--- src/rtl/mem_port_arbiter.sv ---
// mem_port_arbiter: shares one fixed-latency memory port between instruction fetch and data access.
// Define ARB_ROUND_ROBIN_EN for round-robin arbitration; otherwise the data port always wins.
module mem_port_arbiter #(
  parameter int ADDR_W      = 32,
  parameter int DATA_W      = 32,
  parameter int MEM_LATENCY = 2
) (
  input  logic              clk,
  input  logic              reset,
  input  logic              if_req,
  input  logic [ADDR_W-1:0] if_addr,
  output logic [DATA_W-1:0] if_rdata,
  output logic              if_ready,
  input  logic              d_read,
  input  logic              d_write,
  input  logic [ADDR_W-1:0] d_addr,
  input  logic [DATA_W-1:0] d_wdata,
  output logic [DATA_W-1:0] d_rdata,
  output logic              d_ready,
  output logic              mem_en,
  output logic              mem_we,
  output logic [ADDR_W-1:0] mem_addr,
  output logic [DATA_W-1:0] mem_wdata,
  input  logic [DATA_W-1:0] mem_rdata,
  output logic              stall_if,
  output logic              stall_mem
);
  localparam int CW = MEM_LATENCY > 1 ? $clog2(MEM_LATENCY) : 1;
  typedef enum logic [1:0] {IDLE, ACCESS, DONE} state_e;
  typedef enum logic [1:0] {OWN_NONE, OWN_IF, OWN_D} owner_e;
  state_e            state_q, state_d;
  owner_e            owner_q, owner_d;
  logic [CW-1:0]     cnt_q, cnt_d;
  logic              en_q, en_d, we_q, we_d;
  logic [ADDR_W-1:0] addr_q, addr_d;
  logic [DATA_W-1:0] wdata_q, wdata_d, if_rdata_q, if_rdata_d, d_rdata_q, d_rdata_d;
  logic              if_ready_q, if_ready_d, d_ready_q, d_ready_d;
  logic              d_req, grant_d;
  assign d_req = d_read || d_write;
`ifdef ARB_ROUND_ROBIN_EN
  logic last_d_q, last_d_d;
  // On a tie, the port that did not win last time goes first.
  assign grant_d = d_req && !(if_req && last_d_q);
  always_ff @(posedge clk)
    if (reset) last_d_q <= 1'b0;
    else last_d_q <= last_d_d;
  always_comb begin
    last_d_d = last_d_q;
    if (state_q == IDLE && (d_req || if_req)) last_d_d = grant_d;
  end
`else
  assign grant_d = d_req;
`endif
  always_comb begin
    state_d    = state_q;
    owner_d    = owner_q;
    cnt_d      = cnt_q;
    en_d       = en_q;
    we_d       = we_q;
    addr_d     = addr_q;
    wdata_d    = wdata_q;
    if_rdata_d = if_rdata_q;
    d_rdata_d  = d_rdata_q;
    if_ready_d = 1'b0;
    d_ready_d  = 1'b0;
    unique case (state_q)
      IDLE: if (d_req || if_req) begin
        state_d = ACCESS;
        owner_d = grant_d ? OWN_D : OWN_IF;
        addr_d  = grant_d ? d_addr : if_addr;
        wdata_d = grant_d ? d_wdata : wdata_q;
        we_d    = grant_d && d_write;
        en_d    = 1'b1;
        cnt_d   = CW'(MEM_LATENCY - 1);
      end
      ACCESS: begin
        cnt_d = cnt_q == '0 ? '0 : cnt_q - 1'b1;
        if (cnt_q == '0) begin
          state_d    = DONE;
          en_d       = 1'b0;
          we_d       = 1'b0;
          if_ready_d = owner_q == OWN_IF;
          d_ready_d  = owner_q == OWN_D;
          if (!we_q && owner_q == OWN_IF) if_rdata_d = mem_rdata;
          if (!we_q && owner_q == OWN_D) d_rdata_d = mem_rdata;
        end
      end
      DONE: begin
        state_d = IDLE;
        owner_d = OWN_NONE;
      end
      default: state_d = IDLE;
    endcase
  end
  always_ff @(posedge clk) begin
    if (reset) begin
      state_q    <= IDLE;
      owner_q    <= OWN_NONE;
      cnt_q      <= '0;
      en_q       <= 1'b0;
      we_q       <= 1'b0;
      addr_q     <= '0;
      wdata_q    <= '0;
      if_rdata_q <= '0;
      d_rdata_q  <= '0;
      if_ready_q <= 1'b0;
      d_ready_q  <= 1'b0;
    end else begin
      state_q    <= state_d;
      owner_q    <= owner_d;
      cnt_q      <= cnt_d;
      en_q       <= en_d;
      we_q       <= we_d;
      addr_q     <= addr_d;
      wdata_q    <= wdata_d;
      if_rdata_q <= if_rdata_d;
      d_rdata_q  <= d_rdata_d;
      if_ready_q <= if_ready_d;
      d_ready_q  <= d_ready_d;
    end
  end
  assign mem_en    = en_q;
  assign mem_we    = we_q;
  assign mem_addr  = addr_q;
  assign mem_wdata = wdata_q;
  assign if_rdata  = if_rdata_q;
  assign d_rdata   = d_rdata_q;
  assign if_ready  = if_ready_q;
  assign d_ready   = d_ready_q;
  assign stall_if  = if_req && !if_ready_q;
  assign stall_mem = d_req && !d_ready_q;
endmodule

--- config.mk ---
export PLATFORM = ihp-sg13g2
export DESIGN_NAME = mem_port_arbiter
export DESIGN_NICKNAME = d
export VERILOG_FILES = /design/src/rtl/mem_port_arbiter.sv
export SDC_FILE = /design/constraint.sdc
export NUM_CORES = 1
export LEC_CHECK = 0
export BUFFER_PORTS_ARGS = -buffer_cell sg13g2_buf_2
export CAP_MARGIN = 10
export CORE_ASPECT_RATIO = 1.25
export CORE_MARGIN = 20
export CORE_UTILIZATION = 54
export DETAILED_ROUTE_END_ITERATION = 7
export PLACE_DENSITY = 0.89
export REMOVE_ABC_BUFFERS = 1
export SLEW_MARGIN = 0
export SYNTH_ARGS = -nofsm -noshare
export SYNTH_HDL_FRONTEND = slang
export SYNTH_SLANG_ARGS = --single-unit
--- constraint.sdc ---
create_clock -name clk -period 2.2 [get_ports clk]
set_input_delay 0.22 -clock clk [delete_from_list [all_inputs] [get_ports clk]]
set_output_delay 0.22 -clock clk [all_outputs]
set_load 0.02 [all_outputs]
--- ihp-sg13g2_excerpts/config.mk ---
# Excerpt of ihp-sg13g2/config.mk
# A value set with ?= is a default, which the design's own settings replace.
export DONT_USE_CELLS += \
sg13g2_lgcp_1 \
sg13g2_sighold \
sg13g2_slgcp_1 \
sg13g2_dfrbp_2
export CORE_MARGIN ?= 17.5
export PLACE_DENSITY ?= 0.65
export MIN_ROUTING_LAYER    ?= Metal2
export MAX_ROUTING_LAYER    ?= Metal5
--- ihp-sg13g2_excerpts/tech.lef ---
# Excerpt of ihp-sg13g2/lef/sg13g2_tech.lef
LAYER Metal1
  TYPE ROUTING ;
  DIRECTION HORIZONTAL ;
  PITCH 0.42 ;
  WIDTH 0.16 ;
END Metal1
LAYER Metal2
  TYPE ROUTING ;
  DIRECTION VERTICAL ;
  PITCH 0.48 ;
  WIDTH 0.20 ;
END Metal2
LAYER Metal3
  TYPE ROUTING ;
  DIRECTION HORIZONTAL ;
  PITCH 0.42 ;
  WIDTH 0.20 ;
END Metal3
LAYER Metal4
  TYPE ROUTING ;
  DIRECTION VERTICAL ;
  PITCH 0.48 ;
  WIDTH 0.20 ;
END Metal4
LAYER Metal5
  TYPE ROUTING ;
  DIRECTION HORIZONTAL ;
  PITCH 0.42 ;
  WIDTH 0.20 ;
END Metal5
# Excerpt of ihp-sg13g2/lef/sg13g2_stdcell.lef
SITE CoreSite
  CLASS CORE ;
  SIZE 0.48 BY 3.78 ;
END CoreSite
--- ihp-sg13g2_excerpts/setRC.tcl ---
# Excerpt of ihp-sg13g2/setRC.tcl
# kohm/um and pF/um, for estimates until the routed wires are extracted.
set_layer_rc -layer Metal2 -resistance 2.53519E-03 -capacitance 1.69121E-04
set_layer_rc -layer Metal3 -resistance 1.54329E-03 -capacitance 1.82832E-04
set_layer_rc -layer Metal4 -resistance 6.31424E-04 -capacitance 1.66454E-04
set_layer_rc -layer Metal5 -resistance 6.84051E-04 -capacitance 8.57431E-05
set_wire_rc -signal -resistance 2.07259E-03 -capacitance 1.73072E-04
set_wire_rc -clock -resistance 2.48603E-03 -capacitance 1.44812E-04
--- ihp-sg13g2_excerpts/cells.lib ---
/* Parts of the Liberty data used for synthesis and timing (excerpt, values as in the source). It
   holds, for a selection of cell families, the type with the most instances after synthesis. It
   also covers part of the worst setup path after synthesis. Delay tables are given for some arcs of
   that path. Everything else is left out. */
/* ihp-sg13g2/lib/sg13g2_stdcell_typ_1p20V_25C.lib */
library (sg13g2_stdcell_typ_1p20V_25C) {
  delay_model : table_lookup;
  capacitive_load_unit (1,pf);
  leakage_power_unit : "1pW";
  time_unit : "1ns";
  voltage_unit : "1V";
  input_threshold_pct_fall : 50;
  input_threshold_pct_rise : 50;
  nom_temperature : 25;
  nom_voltage : 1.2;
  output_threshold_pct_fall : 50;
  output_threshold_pct_rise : 50;
  slew_lower_threshold_pct_fall : 20;
  slew_lower_threshold_pct_rise : 20;
  slew_upper_threshold_pct_fall : 80;
  slew_upper_threshold_pct_rise : 80;
  operating_conditions (sg13g2_stdcell_typ_1p20V_25C) {
    process : 1;
    temperature : 25;
    voltage : 1.2;
  }
  lu_table_template (TIMING_DELAY_7x7ds1) {
    variable_1 : input_net_transition;
    variable_2 : total_output_net_capacitance;
  }
  cell (sg13g2_a21oi_2) {
    area : 14.5152;
    pin (Y) {
      direction : "output";
      function : "!((A1*A2)+B1)";
      max_capacitance : 0.6;
      timing () {
        related_pin : "A1";
        timing_sense : negative_unate;
        timing_type : combinational;
        cell_rise (TIMING_DELAY_7x7ds1) {
          index_1 ("0.0186, 0.0966, 0.174, 0.3294, 0.6408, 1.263, 2.5074");
          index_2 ("0.001, 0.0468, 0.078, 0.1296, 0.216, 0.36, 0.6");
          values ( \
            "0.0426892, 0.17852, 0.269002, 0.418546, 0.668609, 1.08553, 1.78121", \
            "0.0672979, 0.210893, 0.301835, 0.45173, 0.702437, 1.11971, 1.81559", \
            "0.0802396, 0.238021, 0.330107, 0.480263, 0.7311, 1.14825, 1.84389", \
            "0.0951889, 0.285704, 0.384, 0.537452, 0.789222, 1.20678, 1.90207", \
            "0.110399, 0.361723, 0.476112, 0.64425, 0.905577, 1.32634, 2.02224", \
            "0.124845, 0.46811, 0.612654, 0.813549, 1.10723, 1.55231, 2.25791", \
            "0.1438, 0.608124, 0.804323, 1.06648, 1.4228, 1.93615, 2.69882" \
          );
        }
      }
    }
    pin (A1) {
      direction : "input";
      capacitance : 0.00581304;
      rise_capacitance : 0.00575811;
      fall_capacitance : 0.00586796;
    }
    pin (A2) {
      direction : "input";
      capacitance : 0.00608028;
      rise_capacitance : 0.00617136;
      fall_capacitance : 0.0059892;
    }
    pin (B1) {
      direction : "input";
      capacitance : 0.00564011;
      rise_capacitance : 0.00578165;
      fall_capacitance : 0.00549856;
    }
  }
  cell (sg13g2_buf_8) {
    area : 23.5872;
    pin (X) {
      direction : "output";
      function : "A";
      max_capacitance : 2.4;
      timing () {
        related_pin : "A";
        timing_sense : positive_unate;
        timing_type : combinational;
        cell_rise (TIMING_DELAY_7x7ds1) {
          index_1 ("0.0186, 0.0966, 0.174, 0.3294, 0.6408, 1.263, 2.5074");
          index_2 ("0.001, 0.1872, 0.312, 0.5184, 0.864, 1.44, 2.4");
          values ( \
            "0.0558704, 0.128711, 0.172578, 0.244419, 0.365035, 0.565099, 0.898737", \
            "0.0936785, 0.167695, 0.211413, 0.283443, 0.403843, 0.604508, 0.938082", \
            "0.118276, 0.194256, 0.23788, 0.309986, 0.430223, 0.630608, 0.964049", \
            "0.153844, 0.234287, 0.277558, 0.348997, 0.468887, 0.668695, 1.00243", \
            "0.202884, 0.292883, 0.335451, 0.406911, 0.526009, 0.725633, 1.05896", \
            "0.269509, 0.377137, 0.419155, 0.489546, 0.608051, 0.806617, 1.13888", \
            "0.359444, 0.487487, 0.536873, 0.606497, 0.725066, 0.923544, 1.25452" \
          );
        }
      }
    }
    pin (A) {
      direction : "input";
      capacitance : 0.00856578;
      rise_capacitance : 0.00870885;
      fall_capacitance : 0.00842272;
    }
  }
  cell (sg13g2_dfrbpq_1) {
    area : 48.9888;
    cell_leakage_power : 510.516;
    pin (Q) {
      direction : "output";
      function : "IQ";
      max_capacitance : 0.3;
      timing () {
        related_pin : "CLK";
        timing_sense : non_unate;
        timing_type : rising_edge;
        cell_fall (TIMING_DELAY_7x7ds1) {
          index_1 ("0.0186, 0.0966, 0.174, 0.3294, 0.6408, 1.263, 2.5074");
          index_2 ("0.001, 0.0234, 0.039, 0.0648, 0.108, 0.18, 0.3");
          values ( \
            "0.154285, 0.209118, 0.243731, 0.300859, 0.396453, 0.555453, 0.820278", \
            "0.191894, 0.246853, 0.281603, 0.338701, 0.434144, 0.593605, 0.857955", \
            "0.217177, 0.272107, 0.306819, 0.363899, 0.459339, 0.618299, 0.883161", \
            "0.253708, 0.308658, 0.343414, 0.400468, 0.495945, 0.654813, 0.919667", \
            "0.304544, 0.359502, 0.394272, 0.451322, 0.546755, 0.705678, 0.97054", \
            "0.373717, 0.428682, 0.463415, 0.520528, 0.615938, 0.774976, 1.03977", \
            "0.460282, 0.51517, 0.549932, 0.607023, 0.702482, 0.861511, 1.12629" \
          );
        }
      }
    }
    pin (CLK) {
      direction : "input";
      capacitance : 0.00276968;
      rise_capacitance : 0.00296935;
      fall_capacitance : 0.00253673;
    }
    pin (D) {
      direction : "input";
      capacitance : 0.00141962;
      rise_capacitance : 0.00140953;
      fall_capacitance : 0.00142972;
    }
    pin (RESET_B) {
      direction : "input";
      capacitance : 0.00508666;
      rise_capacitance : 0.00509659;
      fall_capacitance : 0.00507838;
    }
    ff (IQ,IQN) {
      clear : "RESET_B'";
      clocked_on : "CLK";
      next_state : "D";
    }
  }
  cell (sg13g2_nand2_1) {
    area : 7.2576;
    cell_leakage_power : 81.2456;
    pin (Y) {
      direction : "output";
      function : "!(A*B)";
      max_capacitance : 0.3;
    }
    pin (A) {
      direction : "input";
      capacitance : 0.00288593;
      rise_capacitance : 0.00292764;
      fall_capacitance : 0.00284422;
    }
    pin (B) {
      direction : "input";
      capacitance : 0.00297812;
      rise_capacitance : 0.00309603;
      fall_capacitance : 0.0028602;
    }
  }
  cell (sg13g2_nor2_1) {
    area : 7.2576;
    cell_leakage_power : 82.9235;
    pin (Y) {
      direction : "output";
      function : "!(A+B)";
      max_capacitance : 0.3;
    }
    pin (A) {
      direction : "input";
      capacitance : 0.00304068;
      rise_capacitance : 0.00301218;
      fall_capacitance : 0.00306918;
    }
    pin (B) {
      direction : "input";
      capacitance : 0.00291906;
      rise_capacitance : 0.00299277;
      fall_capacitance : 0.00284534;
    }
  }
}
---- Word level (Yosys, flattened, before mapping) ----
Index checks and enable logic that the tools add are counted.
storage, ports and cells
  flip-flop bits (word level) ............. 137
  input bits .............................. 133
cells by class
  $add $sub $neg .......................... 1
  equal/unequal tests ..................... 6
  mux-type cells .......................... 14
  bitwise operators ....................... 2
  reductions and logical operators ........ 22
operators by type and width
  operator                                                               count
  32-bit 2-to-1 mux                                                      1
  3-bit AND reduction                                                    4
  2-bit 2-to-1 mux                                                       4
  2-bit case mux with 2 select lines                                     2
  2-bit AND reduction                                                    4
  1-bit case mux with 2 select lines                                     3
  1-bit logical AND                                                      5
  2-bit by 1-bit equality test with 1-bit output, second input constant  2
  2-bit equality test, second input constant                             2
  1-bit 2-to-1 mux                                                       4
  2-bit inequality test, second input constant                           2
  2-bit nonzero test                                                     2
  1-bit logical NOT                                                      3
  3-bit OR reduction                                                     1
  2-bit logical NOT                                                      1
  1-bit logical OR                                                       2
  1-bit NOT                                                              2
  1-bit subtractor, second input constant                                1

---- Logic depth before layout (Yosys ltp) ----
  depth after elaboration ................. 4
  depth in mapped cells ................... 7
  depth with buffers taken out ............ 4

---- Worst setup path after synthesis ----
No wires, ideal clock.
  kind .................................... reg-to-reg
  start ................................... register state_q[1]
  end ..................................... register d_rdata_q[10] (netlist: d_rdata[10])
  library setup time ...................... 0.128 ns
  data arrival time ....................... 0.965 ns
  slack ................................... 1.107 ns
  stages on the path, launching flop included .. 7
  path through ............................ dfrbpq_1 buf_16 nand2b_2 nor4_2 buf_8 nand2_2 a21oi_2
between the ends
  cells in the longest elaborated chain, start to end .. 2
ends and longest elaborated chain
  item                                            RTL line  text
  from (decl)                                     31        state_e state_q, state_d;
  from (signal assigned)                          109       state_q <= state_d;
  2-bit by 1-bit equality test with 1-bit output  66        unique case (state_q)
  3-bit AND reduction (no source line)            -
  to (signal assigned)                            117       d_rdata_q <= d_rdata_d;
  to (decl)                                       36        logic [DATA_W-1:0] wdata_q, wdata_d, if_rdata_q, if_rdata_d, d_rdata_q, d_rdata_d;
No other way between the ends.
A chain may end at the register's enable or synchronous reset.

---- Worst setup path in the final report ----
  start ................................... register state_q[1]
  end ..................................... register d_rdata_q[4] (netlist: d_rdata[4])
Same word-level chain as after synthesis.

---- Cells and area after synthesis, for the excerpt's cell types ----
instances and area
  library cell                   count  area of all instances (µm²)
  nand2_1                        163    1183.0
  dfrbpq_1                       137    6711.5
  nor2_1                         73     529.8
  a21oi_2                        30     435.5
  buf_8                          7      165.1
  types not in the excerpt (17)  236    2516.6
  all cells                      646    11541.4

---- Worst setup path after synthesis, arc by arc ----
No wires, ideal clock.
start of the path
  kind .................................... reg-to-reg
  launch clock arrival .................... 0.0000 ns
arcs
  library cell  timing arc  edge in and out  slew at the input (ns)  fanout  load (pF)  cell delay (ns)  output arrival (ns)
  dfrbpq_1      CLK -> Q    rise -> fall     0.0000                  1       0.0168     0.1839           0.1839
  buf_16        A -> X      fall -> fall     0.0597                  7       0.0201     0.0861           0.2700
  nand2b_2      A_N -> Y    fall -> fall     0.0212                  4       0.0157     0.1188           0.3888
  nor4_2        C -> Y      fall -> rise     0.0612                  5       0.0323     0.2934           0.6822
  buf_8         A -> X      rise -> rise     0.3275                  10      0.0595     0.1787           0.8608
  nand2_2       B -> Y      rise -> fall     0.0547                  1       0.0059     0.0558           0.9166
  a21oi_2       A1 -> Y     fall -> rise     0.0334                  1       0.0014     0.0486           0.9652
end of the path
  data arrival time ....................... 0.9652 ns
  required time ........................... 2.0717 ns
  slack ................................... 1.1065 ns

==> results.yml <==
critical_path:
  critPathTopFamily: "simple AND/OR/NAND/NOR gates"
  required_ns: 2.44
  start_kind: "register"
  crit_type: "register to register"
  endpoint_kind: "register"
  reg2reg_depth: 7
  crit_path_max_fanout: 7
  cp_slowest_cell: "or4_1"
  worstPathCellList: "nand2b_2, or4_1, buf_1, buf_1, buf_1, nand2_1, a21oi_2"
  worstSetupPathDepth: 7
  cp.arrival_ns: 1.72
  critical_path_buf_inv_count: 3
  crit_top_cell: "buf_1"
  slowest_delay_ns: 0.30
synthesis:
  synth.largest_area_cell: "dfrbpq_1"
  synth-seq-cells: 137
  syn_inst: 646
  ys_warn_count: 1
  synthFlopType: "dfrbpq_1"
  syn_avg_cell_area_um2: 17.9
  yosys.area.top_type_share_pct: 58.2
  seq_area_frac_synth_pct: 58.2
  yosysMostFrequentCell: "nand2_1"
  syn-cell-area_um2: 11500
  ys_types: 22
  synthTopCellsByCount: "nand2_1 (163), dfrbpq_1 (137), nor2_1 (73), a21oi_1 (72), nor3_1 (38)"
  ys_top_cells_by_area: "dfrbpq_1 (58%), nand2_1 (10%), a21oi_1 (5.7%)"
timing:
  relSlewSlack_pct: 82.0
  slew_viol_final: 0
  final.period_utilization_pct: 67.4
  rsz0062_at_grt: "no"
  fmax_mhz: 674
  hold_violations: 0
  worstMarginPinSlew_ns: 0.451
  finalSetupViolations: 0
  period_minus_slack_ns: 1.48
  drv_fanout: 1
  worst_hold_slack_ns: 0.0289
  finClkSkew_ns: 0.00395
routing:
  drtIter0Drc: 233
  metal2Wirelength_um: 15500
  avgViaCountPerCell: 5.06
  first_pass_iters: 4
  wl_metal3_um: 12500
  avgRoutedWirePerCell_um: 25.4
  wl_metal4_um: 480
  drcViolationCount: 0
  wirelength_um: 28500
  postRouteAntennaNets: 0
  vias: 5673
min_path:
  hp-class: "input pin to register"
  whs_path_depth: 3
cells_and_area:
  area_growth_pct: 42.3
  final_core_util_pct: 79.3
  nets: 1247
  num_antenna_cells: 0
  stdcell_area_um2: 16400
  n_fill_cell: 837
  drive_gt1_share_pct: 34.2
clocking:
  cts_htree_levels: 5
  cts_hold_buf: 0
  clock_sinks: 137
  clk_path_buf_depth: 3
  clkTransAtPathRegs_ns: 0.03
  post_cts_resized: 0
  clk_latency_ns: 0.36
  cts-root-buf: "buf_8"
  numCtsBuffers: 49
  cts_setup_buffers: 0
  cts_tree: "built"
global_route:
  grt_overflow_total: 0
  antenna_found_initial: 0
  grt_pass1_wl_um: 42100
  grt_pass1_vias: 5863
  grt_start_max_net_pins: 17
  grt_usage_pct: 10.8
die:
  die_x_um: 171
  chipHeight_um: 203
  rows: 42
  core_um2: 20700
  tapCellCount: 0
  ioPinCount: 267
  initial_core_util_pct: 55.7
  die_area_um2: 34700
run_status:
  outcome: "finished with violations"
  violations: "max-fanout violations"
placed_design:
  io_buffers: 266
  hpwl_um: 22600
  placed_area_um2: 14900
  routabilityCongestion: 0.582
pwr:
  p_per_area_nw_per_um2: 449
  p_leak_nw: 396
  ir_worst_vdd_v: 0.0124
job:
  cap_violations: 0
-- layout by cell type, fill, tap and decap left out, types with 2 or more instances in the layout --
master / Yosys / layout
nand2b_1: 5 / 5
buf_1: 22 / 62
nand2_1: 163 / 163
buf_16: 1 / 16
tiehi: 1 / 137
nand2_2: 30 / 30
mux2_1: 32 / 32
nor2b_1: 4 / 4
dfrbpq_1: 137 / 137
nor2_1: 73 / 73
a21oi_1: 72 / 72
nor3_1: 38 / 38
inv_1: 2 / 11
buf_2: 22 / 270
a21oi_2: 30 / 30
nor4_2: 2 / 2
buf_8: 7 / 33
-- metrics by stage --
step	TNS [ns]	std cells	power [mW]	setup slack, ns
after global placement	0	1062	4.31	0.668
after floorplan	-5.11	730	4.00	-0.160
after detailed placement	0	1062	4.33	0.576
after global routing	0	1121	7.60	0.577
final	0	1121	7.38	0.717
after CTS	0	1120	7.40	0.717
-- final timing paths --
check / start / to / slack, ns
setup / recovery: state_q[1] / d_rdata[4] / 0.72
hold / removal: mem_rdata[3] / d_rdata[3] / 0.03
setup reg to reg: state_q[1] / d_rdata[4] / 0.72
hold reg to reg: mem_wdata[14] / mem_wdata[14] / 0.29
-- worst min-delay path, cell delays in order --
cell and delay (ns):
buf_2 0.07, nand2_2 0.03, a21oi_2 0.04
-- per-layer routing --
metal   GRT usage [%]  vias to the layer above  part of all wire, %
Metal1              -                     3040                    -
Metal2           27.7                     2534                   54
Metal3           16.7                       97                   44
Metal4         0.0258                        2                  1.7
Metal5              0                        -                0.025
-- state kept, by name, indices dropped and copies added, names as in the netlist --
register,count
mem_we,1
if_rdata,32
mem_wdata,32
owner_q,2
mem_addr,32
if_ready,1
cnt_q,1
d_ready,1
state_q,2
mem_en,1
d_rdata,32
-- final cells by class --
| cell class | count | area (µm²) | area share [%] |
|---|---|---|---|
| Timing Repair Buffer | 333 | 2920 | 17.7 |
| Tie cell | 137 | 994 | 6.05 |
| Clock buffer | 49 | 1500 | 9.16 |
| Multi-Input combinational cell | 454 | 4240 | 25.8 |
| Clock inverter | 9 | 49.0 | 0.298 |
| Inverter | 2 | 10.9 | 0.0663 |
| Sequential cell | 137 | 6710 | 40.9 |
-- report_power, final --
part	switching (mW)	internal (mW)
logic	0.414	0.270
registers	0.0574	3.58
clock network	0.900	2.16
-- cell families after synthesis --
kind of cell,after synthesis,synth area share (%)
muxes,32,5.03
and+or+nand+nor,319,22.2
AOI/OAI and AO/OA,103,9.51
buffers and inverters,54,5.03
DFF,137,58.2
other,1,0.0629
(Power assumes the default switching activity.)
